<file path="src/rtl/io_port_if.sv">
// io_port device-side channels: a valid/ready producer channel into the
// input FIFO and a 4-phase valid/ack consumer channel out of the output register.
// master = external device side, slave = io_port side.
interface io_port_if #(
    parameter int WIDTH = 32
);
    logic [WIDTH-1:0] dev_in_data;
    logic             dev_in_valid;
    logic             dev_in_ready;
    logic [WIDTH-1:0] dev_out_data;
    logic             dev_out_valid;
    logic             dev_out_ack;

    modport master (
        output dev_in_data,
        output dev_in_valid,
        input  dev_in_ready,
        input  dev_out_data,
        input  dev_out_valid,
        output dev_out_ack
    );

    modport slave (
        input  dev_in_data,
        input  dev_in_valid,
        output dev_in_ready,
        output dev_out_data,
        output dev_out_valid,
        input  dev_out_ack
    );
endinterface

</file>
<file path="src/rtl/io_port.sv">
// io_port: input FIFO feeding an input register toward the bus mux, plus an
// output register with a 4-phase handshake toward an external consumer.
// Optional feature macro: IO_LOOPBACK_EN adds lb_mode, which routes
// OutPortIn writes back into the input FIFO instead of the consumer.
//
// Output FSM
//   state   | meaning
//   IDLE    | nothing pending for the consumer
//   PRESENT | output register valid, waiting for dev_out_ack=1
//   ACKED   | consumer acked, waiting for dev_out_ack=0
module io_port #(
    parameter int FIFO_DEPTH = 4,
    parameter int WIDTH      = 32
) (
    input  logic                          Clock,
    input  logic                          Reset,
`ifdef IO_LOOPBACK_EN
    input  logic                          lb_mode,
`endif
    input  logic                          clear,
    input  logic                          strobe,
    input  logic                          InPortout,
    input  logic                          OutPortIn,
    input  logic [WIDTH-1:0]              BusMuxOut,
    output logic [WIDTH-1:0]              InPort_data_out,
    io_port_if.slave                      dev,
    output logic [$clog2(FIFO_DEPTH):0]   in_count,
    output logic                          in_underflow,
    output logic                          out_overwrite
);
    localparam int PW = $clog2(FIFO_DEPTH);
    localparam int CW = PW + 1;

    typedef enum logic [1:0] {IDLE, PRESENT, ACKED} out_state_t;

    logic [WIDTH-1:0] mem [FIFO_DEPTH];
    logic [PW-1:0]    rd_ptr, wr_ptr;
    logic [WIDTH-1:0] in_reg, out_reg, push_data;
    logic             strobe_q;
    logic             lb_active, full, empty, push, pop, pop_req, ow_set;
    out_state_t       state, state_nxt;

`ifdef IO_LOOPBACK_EN
    assign lb_active = lb_mode;
`else
    assign lb_active = 1'b0;
`endif

    assign full      = (in_count == CW'(FIFO_DEPTH));
    assign empty     = (in_count == '0);
    assign dev.dev_in_ready = !full && !lb_active;
    // in loopback the bus write lands in the FIFO; a full FIFO silently drops it
    assign push      = lb_active ? (OutPortIn && !full) : (dev.dev_in_valid && dev.dev_in_ready);
    assign push_data = lb_active ? BusMuxOut : dev.dev_in_data;
    assign pop_req   = strobe && !strobe_q;
    assign pop       = pop_req && !empty;

    assign InPort_data_out   = InPortout ? in_reg : '0;
    assign dev.dev_out_data  = out_reg;
    assign dev.dev_out_valid = (state == PRESENT);

    // FIFO storage; contents are don't-care once the pointers are reset
    always_ff @(posedge Clock) begin
        if (push && !clear) mem[wr_ptr] <= push_data;
    end

    // FIFO pointers, occupancy, input register, strobe history, sticky flags
    always_ff @(posedge Clock or posedge Reset) begin
        if (Reset) begin
            rd_ptr        <= '0;
            wr_ptr        <= '0;
            in_count      <= '0;
            in_reg        <= '0;
            strobe_q      <= 1'b0;
            in_underflow  <= 1'b0;
            out_overwrite <= 1'b0;
            out_reg       <= '0;
            state         <= IDLE;
        end else if (clear) begin
            rd_ptr        <= '0;
            wr_ptr        <= '0;
            in_count      <= '0;
            in_reg        <= '0;
            strobe_q      <= 1'b0;
            in_underflow  <= 1'b0;
            out_overwrite <= 1'b0;
            out_reg       <= '0;
            state         <= IDLE;
        end else begin
            strobe_q <= strobe;
            if (push) wr_ptr <= wr_ptr + 1'b1;
            if (pop) begin
                rd_ptr <= rd_ptr + 1'b1;
                in_reg <= mem[rd_ptr];
            end
            if (pop_req && empty) in_underflow <= 1'b1;
            in_count <= in_count + CW'(push) - CW'(pop);
            if (OutPortIn) out_reg <= BusMuxOut;
            if (ow_set) out_overwrite <= 1'b1;
            state <= state_nxt;
        end
    end

    // output handshake next-state; a bus write restarts presentation from any state
    always_comb begin
        state_nxt = state;
        ow_set    = 1'b0;
        if (OutPortIn && !lb_active) begin
            state_nxt = PRESENT;
            ow_set    = (state == PRESENT);
        end else begin
            case (state)
                PRESENT: if (dev.dev_out_ack)  state_nxt = ACKED;
                ACKED:   if (!dev.dev_out_ack) state_nxt = IDLE;
                default: state_nxt = state;
            endcase
        end
    end
endmodule

</file>
<file path="src/flat_wrapper.sv">
// flat-port wrapper written by rule: the top's interface ports become plain ports
module io_port_flat 
#(
    parameter int FIFO_DEPTH = 4,
    parameter int WIDTH      = 32
)
  (Clock, Reset, clear, strobe, InPortout, OutPortIn, BusMuxOut, InPort_data_out, in_count, in_underflow, out_overwrite, dev_dev_in_data, dev_dev_in_valid, dev_dev_in_ready, dev_dev_out_data, dev_dev_out_valid, dev_dev_out_ack);
  io_port_if #(.WIDTH(WIDTH)) dev_i ();
  input  logic Clock;
  input  logic Reset;
  input  logic clear;
  input  logic strobe;
  input  logic InPortout;
  input  logic OutPortIn;
  input  logic [WIDTH-1:0] BusMuxOut;
  output logic [WIDTH-1:0] InPort_data_out;
  output logic [$clog2(FIFO_DEPTH):0] in_count;
  output logic in_underflow;
  output logic out_overwrite;
  input wire logic [$bits(dev_i.dev_in_data)-1:0] dev_dev_in_data;
  input wire logic [$bits(dev_i.dev_in_valid)-1:0] dev_dev_in_valid;
  output wire logic [$bits(dev_i.dev_in_ready)-1:0] dev_dev_in_ready;
  output wire logic [$bits(dev_i.dev_out_data)-1:0] dev_dev_out_data;
  output wire logic [$bits(dev_i.dev_out_valid)-1:0] dev_dev_out_valid;
  input wire logic [$bits(dev_i.dev_out_ack)-1:0] dev_dev_out_ack;
  assign dev_i.dev_in_data = dev_dev_in_data;
  assign dev_i.dev_in_valid = dev_dev_in_valid;
  assign dev_dev_in_ready = dev_i.dev_in_ready;
  assign dev_dev_out_data = dev_i.dev_out_data;
  assign dev_dev_out_valid = dev_i.dev_out_valid;
  assign dev_i.dev_out_ack = dev_dev_out_ack;
  io_port #(.FIFO_DEPTH(FIFO_DEPTH), .WIDTH(WIDTH)) u_core (.Clock(Clock), .Reset(Reset), .clear(clear), .strobe(strobe), .InPortout(InPortout), .OutPortIn(OutPortIn), .BusMuxOut(BusMuxOut), .InPort_data_out(InPort_data_out), .dev(dev_i), .in_count(in_count), .in_underflow(in_underflow), .out_overwrite(out_overwrite));
endmodule
</file>
<file path="config.mk">
export PLATFORM = ihp-sg13g2
export DESIGN_NAME = io_port_flat
export DESIGN_NICKNAME = d
export VERILOG_FILES = /design/src/rtl/io_port_if.sv /design/src/rtl/io_port.sv /design/src/flat_wrapper.sv
export SDC_FILE = /design/constraint.sdc
export NUM_CORES = 1
export LEC_CHECK = 0
export BUFFER_PORTS_ARGS = -buffer_cell sg13g2_buf_4
export CAP_MARGIN = 20
export CORE_ASPECT_RATIO = 0.75
export CORE_MARGIN = 20
export CORE_UTILIZATION = 55
export DETAILED_ROUTE_END_ITERATION = 7
export GPL_TIMING_DRIVEN = 1
export PLACE_DENSITY = 0.83
export SYNTH_ARGS = -nofsm -noshare
export SYNTH_HDL_FRONTEND = slang
export SYNTH_SLANG_ARGS = --single-unit
</file>
<file path="constraint.sdc">
create_clock -name Clock -period 2.9 [get_ports Clock]
set_clock_uncertainty 0.05 [all_clocks]
set_input_delay 0.435 -clock Clock [delete_from_list [all_inputs] [get_ports Clock]]
set_output_delay 0.435 -clock Clock [all_outputs]
set_load 0.01 [all_outputs]
</file>
== Word level (Yosys, flattened, before mapping) ==
Memories as Yosys holds them, arrays and structs flattened.
Cells that the tools add are included.

* Reductions and logical operators: 17
* $add $sub $neg: 4
* Equality and inequality tests: 5
* Multiplexer cells: 23

{| class="wikitable"
|+ Operator list
! cell !! number
|-
| 32-bit two-way mux || 5
|-
| 2-bit two-way mux || 8
|-
| 2-bit nonzero test || 5
|-
| 1-bit two-way mux || 8
|-
| 1-bit logical AND || 5
|-
| 2-bit by 1-bit adder with 2-bit output (second input constant) || 2
|-
| 1-bit zero test || 4
|-
| 4-bit by 3-bit != test with 1-bit output (second input constant) || 1
|-
| 4-bit != test (second input constant) || 1
|-
| 2-bit case mux with 2 select lines || 1
|-
| 4-bit nonzero test || 1
|-
| 3-bit by 1-bit adder with 3-bit output || 1
|-
| 3-bit equality test (second input constant) || 1
|-
| 3-bit zero test || 1
|-
| 3-bit two-way mux || 1
|-
| 3-bit AND reduction || 1
|-
| 3-bit by 1-bit subtractor with 3-bit output || 1
|-
| 2-bit by 1-bit equality test with 1-bit output (second input constant) || 1
|-
| 2-bit equality test (second input constant) || 1
|}

* Register bits: 76
* Memories: 1
* RAM bits: 128

{| class="wikitable"
|+ Memories
! memory !! depth !! bits a word !! rd ports !! clocked after memory_dff !! wr ports !! RTL line !! text
|-
| u_core.mem || 4 || 32 || 1 || 0 || 1 || io_port.sv:36 || <nowiki>logic [WIDTH-1:0] mem [FIFO_DEPTH];</nowiki>
|}

== Depth between registers and ports, before layout ==
Gate-level depths: netlist (run 1).

* Depth in word-level cells: 6
* Gate-level depth with buffers: 8
* Gate-level depth less buffers: 4

== Worst setup path before layout (run 1) ==
Ideal clock, no wire load.

* Path kind: input to output
* From: input port InPortout
* To: output port InPort_data_out[10]
* Stages on the path: 3
* Path buffers: 2
* Path slack: 1.637 ns
* Required time: 2.415 ns
* Data arrival time: 0.778 ns
* Path through: buf_1 -> buf_1 -> and2_1

* Longest elaborated chain between the ends: 1

{| class="wikitable"
|+ RTL lines
! item !! RTL line !! text
|-
| start, declared || flat_wrapper.sv:13 || <nowiki>input logic InPortout;</nowiki>
|-
| 32-bit two-way mux || io_port.sv:58 || <nowiki>assign InPort_data_out = InPortout ? in_reg : '0;</nowiki>
|-
| end, declared || flat_wrapper.sv:16 || <nowiki>output logic [WIDTH-1:0] InPort_data_out;</nowiki>
|}

No other way between the ends.

== Worst setup path in the final report (run 1) ==
* From: register u_core.in_count[2]
* To: memory u_core.mem[3][25]

* Longest elaborated chain between the ends: 6

{| class="wikitable"
|+ RTL lines
! item !! RTL line !! text
|-
| start, declared || io_port.sv:27 || <nowiki>output logic [$clog2(FIFO_DEPTH):0] in_count,</nowiki>
|-
| start signal, assigned || io_port.sv:97 || <nowiki>in_count <= in_count + CW'(push) - CW'(pop);</nowiki>
|-
| 3-bit equality test || io_port.sv:49 || <nowiki>assign full = (in_count == CW'(FIFO_DEPTH));</nowiki>
|-
| 1-bit zero test || io_port.sv:51 || <nowiki>assign dev.dev_in_ready = !full && !lb_active;</nowiki>
|-
| 1-bit logical AND || io_port.sv:53 || <nowiki>assign push = lb_active ? (OutPortIn && !full) : (dev.dev_in_valid && dev.dev_in_ready);</nowiki>
|-
| 1-bit logical AND || io_port.sv:64 || <nowiki>if (push && !clear) mem[wr_ptr] <= push_data;</nowiki>
|-
| 1-bit two-way mux || io_port.sv:64 ||
|-
| 1-bit two-way mux (not written as such) || io_port.sv:64 ||
|-
| end, declared || io_port.sv:36 ||
|}

No other way between the ends.

==> results of run 1 <==
worst reg2reg max path: stages (launching register included):
cell and delay (ps):
dfrbpq_1 270, nand2b_2 100, or2_1 170, nand4_1 70, buf_1 170, buf_1 250
buf_1 250, mux2_1 210
where the power goes:
part	total (W)	switching, W	internal [W]
Combinational	0.000775	0.000265	0.000510
Sequential	0.00476	0.000202	0.00456
Clock	0.00233	0.000803	0.00152
Total	0.00786	0.00127	0.00659
how the worst max path moves through the flow:
stage,slack (ps),cells past startpoint,end
6_report,1240,7,u_core.mem[3][25]$_DFFE_PP_
5_1_grt,1120,7,u_core.mem[3][25]$_DFFE_PP_
3_3_place_gp,1190,6,u_core.mem[0][12]$_DFFE_PP_
2_1_floorplan,890,1,u_core.dev.dev_out_data[0]$_DFFE_PP0P_
3_5_place_dp,1140,7,u_core.in_reg[3]$_DFFE_PP0P_
4_1_cts,1240,7,u_core.mem[3][25]$_DFFE_PP_
cell type report:
type                    instances  share of cell area, %
tie cells                     128                   4.45
multi-input cells             409                   28.4
repair buffers                215                   12.4
flip-flops and latches        204                   47.9
clock inverters                 1                 0.0521
clock buffers                  33                   6.65
inverters                       7                  0.182
per-stage QoR:
| stage | hold WS (ps) | instance area (um^2) | total power [W] |
|---|---|---|---|
| 2_1_floorplan | 237 | 17800 | 0.00530 |
| 3_3_place_gp | 229 | 19500 | 0.00553 |
| 3_5_place_dp | 227 | 19500 | 0.00556 |
| 4_1_cts | 235 | 20900 | 0.00788 |
| 5_1_grt | 241 | 20900 | 0.00807 |
| 6_report | 236 | 20900 | 0.00786 |
per-layer routing:
metal	routed length, um	vias to the layer above	track usage [%]
Metal1	-	3065	-
Metal3	14200	36	14.8
Metal2	16500	2667	21.1
Metal4	293	0	0
Metal5	0	-	0
cell families (layout without fill, tap and decap cells):
kind of cell	after synthesis	after routing	synth area share, %
AOI/OAI and AO/OA	77	77	4.84
xor gates and xnor gates	3	3	0.257
buffers and inverters	59	256	5.83
DFF	204	204	59.1
muxes	160	160	21.0
other	1	128	0.0429
and+or+nand+nor	169	169	8.97
cell usage after synthesis (all sizes together) (3+ instances only):
| master | number | share of area, % |
|---|---|---|
| a21o | 33 | 2.5 |
| a21oi | 40 | 2.1 |
| and2 | 65 | 3.5 |
| buf | 52 | 5.6 |
| dfrbpq | 204 | 59 |
| inv | 7 | 0.23 |
| mux2 | 128 | 14 |
| mux4 | 32 | 7.2 |
| nand2 | 34 | 1.5 |
| nand2b | 38 | 2.1 |
| nand4 | 3 | 0.19 |
| nor2 | 12 | 0.54 |
| nor3 | 3 | 0.20 |
| nor4 | 3 | 0.26 |
| o21ai | 4 | 0.21 |
| xnor2 | 3 | 0.26 |
==> impl_metrics.env, run 1 <==
export IMPL_holdCritPathClass="reg2reg"
export IMPL_cts_resized=0
export IMPL_ir_drop_uv=6520
export IMPL_final_cell_mix="204 x dfrbpq_1, 142 x buf_4, 128 x tiehi"
export IMPL_drt_total_wl_um=31000
export IMPL_cts_tree="done"
export IMPL_max_stage_delay_ps=270
export IMPL_nWellTaps=0
export IMPL_fin_cells=997
export IMPL_layout_min_cycle_time_ps=1660
export IMPL_core_um2=29800
export IMPL_min_from="u_core.out_overwrite$_DFFE_PP0P_"
export IMPL_initial_core_util_pct=56.8
export IMPL_layout_commonest_cell="dfrbpq_1"
export IMPL_synthCells=673
export IMPL_fin_util_pct=70.1
export IMPL_cts_htree_levels=2
export IMPL_grt_pass1_vias=6543
export IMPL_layout_nets=1068
export IMPL_maxCapViolations=0
export IMPL_fin_crit_sh_pct=57.2
export IMPL_pin_count=143
export IMPL_rsz0062_at_grt="no"
export IMPL_grtUsageTotal_pct=8.81
export IMPL_critPathKind="reg2reg"
export IMPL_rrSetupSlack_ps=1240
export IMPL_worst_pin_slew_ps=445
export IMPL_cts_path_max_buffers=3
export IMPL_setup_viol_count_final=0
export IMPL_required_ps=3020
export IMPL_critPathBufInv=3
export IMPL_first_pass_iters=4
export IMPL_numPlacedInstances=963
export IMPL_holdPathStages=2
export IMPL_drv_fanout=0
export IMPL_avgRoutedWirePerCell_um=31.1
export IMPL_ys_flop_type="dfrbpq_1"
export IMPL_drt_initial_drc_count=210
export IMPL_drv_slew=0
export IMPL_fp_dieH_um=192
export IMPL_critPathSlowestCell="dfrbpq_1"
export IMPL_start_kind="flop"
export IMPL_vias_per_cell=5.79
export IMPL_syn_area_um2=16900
export IMPL_synth_distinct_cells=35
export IMPL_drtAntennaViolNets=0
export IMPL_drive_gt1_share_pct=19.0
export IMPL_ys_seq_elements=204
export IMPL_hold_viol_final=0
export IMPL_dpl_worst_slack_ps=1140
export IMPL_hold_end="u_core.out_overwrite$_DFFE_PP0P_"
export IMPL_syn_to_final_growth_pct=23.5
export IMPL_diodes=0
export IMPL_clk_latency_ps=290
export IMPL_drc=0
export IMPL_crit_start="u_core.in_count[2]$_DFF_PP0_"
export IMPL_port_buffers=142
export IMPL_power_density_nw_per_um2=377
export IMPL_clock_sinks=204
export IMPL_place_congestion=0.498
export IMPL_rows=39
export IMPL_die_area_um2=46500
export IMPL_fin_ws_ps=1240
export IMPL_critPathCaptureType="flop"
export IMPL_syn_avg_cell_area_um2=25.1
export IMPL_cts_made_buffers=31
export IMPL_grt_max_degree=9
export IMPL_cts_setup_buffers=0
export IMPL_fp_dieW_um=242
export IMPL_num_vias=5768
export IMPL_worst_path_most_repeated_cell="buf_1"
export IMPL_clockRootBuffer="buf_8"
export IMPL_critPathTopFamily="buffers and inverters"
export IMPL_path_max_fanout=7
export IMPL_slew_headroom_pct=82.3
export IMPL_seqCellArea_um2=9990
export IMPL_max_freq_mhz=602
export IMPL_crit_path_cell_trace="nand2b_2, or2_1, nand4_1, buf_1, buf_1, buf_1, mux2_1"
export IMPL_crit_arrival_ps=1780
export IMPL_clkSlewWorstSetupHoldPaths_ps=30
export IMPL_status="complete, no violations"
export IMPL_fillCellCount=1294
export IMPL_timing_setup_tns_ps=0
export IMPL_grt_pass1_wl_um=47500
export IMPL_antenna_found_initial=0
export IMPL_leakagePower_nw=721
export IMPL_grt_overflow=0
export IMPL_timing_rr_start="u_core.in_count[2]$_DFF_PP0_"
export IMPL_hpwl_um=23900
export IMPL_worstReg2RegEnd="u_core.mem[3][25]$_DFFE_PP_"
export IMPL_seq_area_frac_synth_pct=59.1
export IMPL_reg2regPathDepth=7
export IMPL_largest_register_ffs=128
export IMPL_ctsHoldBuffers=0
export IMPL_yosys_warnings=1
export IMPL_multiInputGateArea_um2=5930
(Power assumes the default switching activity.)
==> inputs of run 2 (changes only) <==
- CORE_UTILIZATION: 55 -> 51
- PLACE_DENSITY: 0.83 -> 0.8
- clock period: 2.9 -> 1.4 ns (I/O delays scaled with it)
==> run 2 against run 1 <==
Effect of this change:
- flip-flop and latch count is the same
- via count down 1.0%
- hold slack got worse by 200 ps
- critical path depth is 1 lower
- clock power rose by 110%
- first-iteration DRC count down 27%
- non-clock buffer count grew 17
- count of clock-buffer cells in the layout is the same
- critical path type unchanged
- critical endpoint is now u_core.mem[3][21]$_DFFE_PP_
==> impl_metrics.env, run 2 (synthesized netlist as in run 1, its figures left out) <==
export IMPL_worst_pin_slew_ps=357
export IMPL_max_freq_mhz=780
export IMPL_cts_resized=0
export IMPL_layout_commonest_cell="dfrbpq_1"
export IMPL_drc=0
export IMPL_nWellTaps=0
export IMPL_cts_tree="done"
export IMPL_hpwl_um=23400
export IMPL_num_vias=5708
export IMPL_status="complete, no violations"
export IMPL_crit_path_cell_trace="nand2b_2, or2_1, nand4_1, buf_2, buf_2, mux2_1"
export IMPL_maxCapViolations=0
export IMPL_critPathKind="reg2reg"
export IMPL_critPathBufInv=2
export IMPL_avgRoutedWirePerCell_um=29.6
export IMPL_cts_htree_levels=2
export IMPL_layout_nets=1085
export IMPL_port_buffers=142
export IMPL_clk_latency_ps=300
export IMPL_rsz0062_at_grt="no"
export IMPL_vias_per_cell=5.63
export IMPL_final_cell_mix="204 x dfrbpq_1, 144 x buf_4, 128 x tiehi"
export IMPL_critPathCaptureType="flop"
export IMPL_leakagePower_nw=888
export IMPL_place_area_um2=19800
export IMPL_critPathSlowestCell="buf_2"
export IMPL_slew_headroom_pct=85.8
export IMPL_multiInputGateArea_um2=5930
export IMPL_antenna_found_initial=0
export IMPL_pin_count=143
export IMPL_drt_initial_drc_count=153
export IMPL_crit_arrival_ps=1400
export IMPL_seqCellArea_um2=9990
export IMPL_setup_viol_count_final=0
export IMPL_required_ps=1520
export IMPL_drtAntennaViolNets=0
export IMPL_max_stage_delay_ps=210
export IMPL_worst_path_most_repeated_cell="buf_2"
export IMPL_grt_pass1_vias=6353
export IMPL_path_max_fanout=8
export IMPL_drv_slew=0
export IMPL_rows=41
export IMPL_fin_cells=1014
export IMPL_die_area_um2=49500
export IMPL_place_congestion=0.499
export IMPL_timing_setup_tns_ps=0
export IMPL_ir_drop_uv=11000
export IMPL_holdCritPathClass="in2reg"
export IMPL_core_um2=32500
export IMPL_fin_crit_sh_pct=91.6
export IMPL_drive_gt1_share_pct=21.5
export IMPL_grt_max_degree=9
export IMPL_hold_viol_final=0
export IMPL_syn_to_final_growth_pct=25.2
export IMPL_fillCellCount=1456
export IMPL_diodes=0
export IMPL_initial_core_util_pct=52.0
export IMPL_drt_total_wl_um=30000
export IMPL_clock_sinks=204
export IMPL_ctsHoldBuffers=0
export IMPL_cts_setup_buffers=0
export IMPL_fp_dieW_um=250
export IMPL_critPathTopFamily="simple AND/OR/NAND/NOR gates"
export IMPL_clockRootBuffer="buf_8"
export IMPL_cts_made_buffers=31
export IMPL_numPlacedInstances=980
export IMPL_grtUsageTotal_pct=7.96
export IMPL_drv_fanout=0
export IMPL_grt_pass1_wl_um=46000
export IMPL_clkSlewWorstSetupHoldPaths_ps=30
export IMPL_cts_path_max_buffers=3
export IMPL_start_kind="flop"
export IMPL_grt_overflow=0
export IMPL_stdcell_area_um2=21200
export IMPL_power_density_nw_per_um2=770
export IMPL_first_pass_iters=4
export IMPL_fp_dieH_um=198
export IMPL_layout_min_cycle_time_ps=1280
export IMPL_largest_register_ffs=128
[run 2: cell count changes in the layout (fill, tap and decap cells not counted)]
cell	previous run	this run
buf_2	4	23
buf_1	69	58
buf_8	5	12
buf_4	142	144
inv_1	7	6
inv_2	0	1
[run 2: per-stage QoR]
| step | setup WS, ps | utilization [%] | hold slack [ps] | total power (W) |
|---|---|---|---|---|
| 4_1_cts | 76.7 | 65.1 | 18.3 | 0.0163 |
| 5_1_grt | 22.8 | 65.1 | 20.6 | 0.0168 |
| 3_5_place_dp | 123 | 60.8 | 242 | 0.0115 |
| 6_report | 117 | 65.1 | 34.9 | 0.0163 |
| 2_1_floorplan | 161 | - | 237 | 0.0110 |
| 3_3_place_gp | 129 | 60.8 | 226 | 0.0115 |
[run 2: cell type report]
type	count	area share [%]
clock buffer	33	6.56
sequential	204	47.2
multi-input combinational	409	28.0
timing repair buffer	232	13.6
clock inverter	1	0.0514
tie	128	4.39
inverter	7	0.189
[run 2: final timing paths]
path                       depth (start not counted)  slack, ps                                      end                             from
max in group asynchronous                          4        690            u_core.in_reg[27]$_DFFE_PP0P_                            Reset
min reg2reg                                        2        240          u_core.in_underflow$_DFFE_PP0P_  u_core.in_underflow$_DFFE_PP0P_
min in group asynchronous                          3        260  u_core.dev.dev_out_data[27]$_DFFE_PP0P_                            Reset
max reg2reg                                        6        120              u_core.mem[3][21]$_DFFE_PP_     u_core.in_count[0]$_DFF_PP0_
max                                                6        120              u_core.mem[3][21]$_DFFE_PP_     u_core.in_count[0]$_DFF_PP0_
min                                                3         30  u_core.dev.dev_out_data[12]$_DFFE_PP0P_                    BusMuxOut[12]
[run 2: worst register-to-register path: cells and delay by family (launching register included)]
family	cells	stage delay, ps
AND/OR/NAND/NOR	3	370
buffers and inverters	2	360
multiplexers	1	200
flip-flops	1	180
[run 2: where the power goes]
part	internal, W	total [W]	switching, W
clock	0.00316	0.00483	0.00167
combinational	0.00109	0.00162	0.000526
sequential	0.00945	0.00987	0.000422
[run 2: layer usage]
layer	vias to the layer above	global-route usage, %	routed length (um)	part of all wire, %
Metal5	-	0	11	0.037
Metal2	2574	18.8	15900	53
Metal3	21	13.6	14000	47
Metal1	3110	-	-	-
Metal4	3	0	54	0.18
==> inputs of run 3 (changes only) <==
==> constraint.sdc (replaced) <==
create_clock -name Clock -period 1.4 [get_ports Clock]
set_clock_uncertainty 0.05 [all_clocks]
set_input_delay 0.14 -clock Clock [delete_from_list [all_inputs] [get_ports Clock]]
set_output_delay 0.14 -clock Clock [all_outputs]
set_load 0.01 [all_outputs]
==> run 3 against run 2 <==
Effect of this change:
- power rose by 1.0%
- clock power is essentially flat
- critical endpoint is now u_core.mem[0][4]$_DFFE_PP_
- highest routed layer is now Metal4
- via count is 7.1% higher
==> impl_metrics.env, run 3 (synthesized netlist as in run 1, its figures left out) <==
export IMPL_status="complete, no violations"
export IMPL_core_um2=32500
export IMPL_critPathCaptureType="flop"
export IMPL_drv_fanout=0
export IMPL_fp_dieW_um=250
export IMPL_metal2_length_um=17700
export IMPL_initial_core_util_pct=52.0
export IMPL_cts_htree_levels=2
export IMPL_holdCritPathClass="in2reg"
export IMPL_clock_sinks=204
export IMPL_drc=0
export IMPL_largest_register_ffs=128
export IMPL_timing_setup_tns_ps=0
export IMPL_nWellTaps=0
export IMPL_required_ps=1520
export IMPL_hpwl_um=23700
export IMPL_port_buffers=142
export IMPL_grt_overflow=0
export IMPL_vias_per_cell=5.66
export IMPL_cts_made_buffers=31
export IMPL_num_vias=6114
export IMPL_die_area_um2=49500
export IMPL_dr_wl_metal3_um=14700
export IMPL_final_cell_mix="204 x dfrbpq_1, 147 x buf_4, 128 x tiehi"
export IMPL_drv_slew=0
export IMPL_ir_drop_uv=9400
export IMPL_place_congestion=0.496
export IMPL_grt_max_degree=9
export IMPL_slew_headroom_pct=87.8
export IMPL_total_power_w=0.0165
export IMPL_crit_arrival_ps=1420
export IMPL_worst_pin_slew_ps=305
export IMPL_hold_viol_final=0
export IMPL_clkSlewWorstSetupHoldPaths_ps=30
export IMPL_antenna_found_initial=0
export IMPL_timing_rr_start="u_core.in_count[0]$_DFF_PP0_"
export IMPL_grt_busiest_layer="Metal2"
export IMPL_drt_total_wl_um=32800
export IMPL_power_density_nw_per_um2=741
export IMPL_setup_viol_count_final=0
export IMPL_clockRootBuffer="buf_8"
export IMPL_syn_to_final_growth_pct=31.6
export IMPL_diodes=0
export IMPL_grt_pass1_vias=6804
export IMPL_rsz0062_at_grt="no"
export IMPL_use_metal3_pct=14.2
export IMPL_layout_min_cycle_time_ps=1290
export IMPL_clk_latency_ps=290
export IMPL_grt_pass1_wl_um=50400
export IMPL_fillCellCount=1374
export IMPL_first_pass_iters=4
export IMPL_avgRoutedWirePerCell_um=30.4
export IMPL_seqCellArea_um2=9990
export IMPL_cts_resized=0
export IMPL_grtUsageTotal_pct=8.69
export IMPL_max_freq_mhz=773
export IMPL_path_max_fanout=8
export IMPL_start_kind="flop"
export IMPL_fp_dieH_um=198
export IMPL_maxCapViolations=0
export IMPL_rows=41
export IMPL_drive_gt1_share_pct=19.9
export IMPL_route_metal4_wl_um=452
export IMPL_use_metal2_pct=21.3
export IMPL_min_from="OutPortIn"
export IMPL_drt_initial_drc_count=215
export IMPL_layout_commonest_cell="dfrbpq_1"
export IMPL_critPathKind="reg2reg"
export IMPL_drtAntennaViolNets=0
export IMPL_cts_tree="done"
export IMPL_cts_path_max_buffers=3
export IMPL_use_metal4_pct=0
export IMPL_layout_nets=1151
export IMPL_leakagePower_nw=847
export IMPL_fin_ws_ps=106
export IMPL_pin_count=143
export IMPL_dpl_worst_slack_ps=107
export IMPL_multiInputGateArea_um2=5930
export IMPL_crit_start="u_core.in_count[0]$_DFF_PP0_"
export IMPL_fin_crit_sh_pct=92.4
run 3: cell types whose count changed in the layout (fill, tap and decap cells not counted):
| cell | delta |
|---|---|
| buf_8 | -2 |
| buf_1 | +1 |
| buf_4 | +3 |
| dlygate4sd3_1 | +68 |
| buf_2 | -4 |
run 3: worst paths after layout:
check / end / depth (start not counted) / slack (ps)
worst max-delay path: u_core.mem[0][4]$_DFFE_PP_ / 5 / 110
worst min-delay path: u_core.dev.dev_out_data[6]$_DFFE_PP0P_ / 3 / 70
worst max register to register: u_core.mem[0][4]$_DFFE_PP_ / 5 / 110
worst min register to register: u_core.out_overwrite$_DFFE_PP0P_ / 2 / 230
max in group asynchronous: u_core.dev.dev_out_data[29]$_DFFE_PP0P_ / 4 / 760
min in group asynchronous: u_core.in_reg[1]$_DFFE_PP0P_ / 2 / 80
run 3: cell type report:
type / instances / share of cell area, %
flip-flops and latches: 204 / 44.9
multi-input cells: 409 / 26.6
inverters: 7 / 0.179
clock buffers: 33 / 6.24
tie cells: 128 / 4.18
clock inverters: 1 / 0.0489
repair buffers: 298 / 17.8
run 3: critical path, stage by stage, from the launching register on:
cell      delay, ps
dfrbpq_1        170
nand2b_2        100
or2_1           130
and4_1          380
buf_8           170
mux2_1          170
run 3: timing repair:
item	in CTS	in global routing
setup buffers	0	0
hold buffers	66	2
endpoints found under the hold margin	136	3
run 3: report_power, final:
part | switching (W) | internal, W
combinational | 0.000587 | 0.00119
sequential | 0.000418 | 0.00945
clock | 0.00169 | 0.00316
total | 0.00269 | 0.0138
run 3: routing by layer:
metal / part of all wire (%) / vias up
Metal5: 0 / -
Metal4: 1.4 / 0
Metal3: 45 / 61
Metal2: 54 / 2826
Metal1: - / 3227
run 3: through the flow:
stage                     cells  utilization [%]  area, um^2  hold slack (ps)
after detailed placement    978             60.7       19700              229
final                      1080             68.4       22300             74.6
after CTS                  1078             68.3       22200            0.642
after floorplan             800                -       17800              192
after global routing       1080             68.4       22300             65.5
after global placement      978             60.7       19700              226
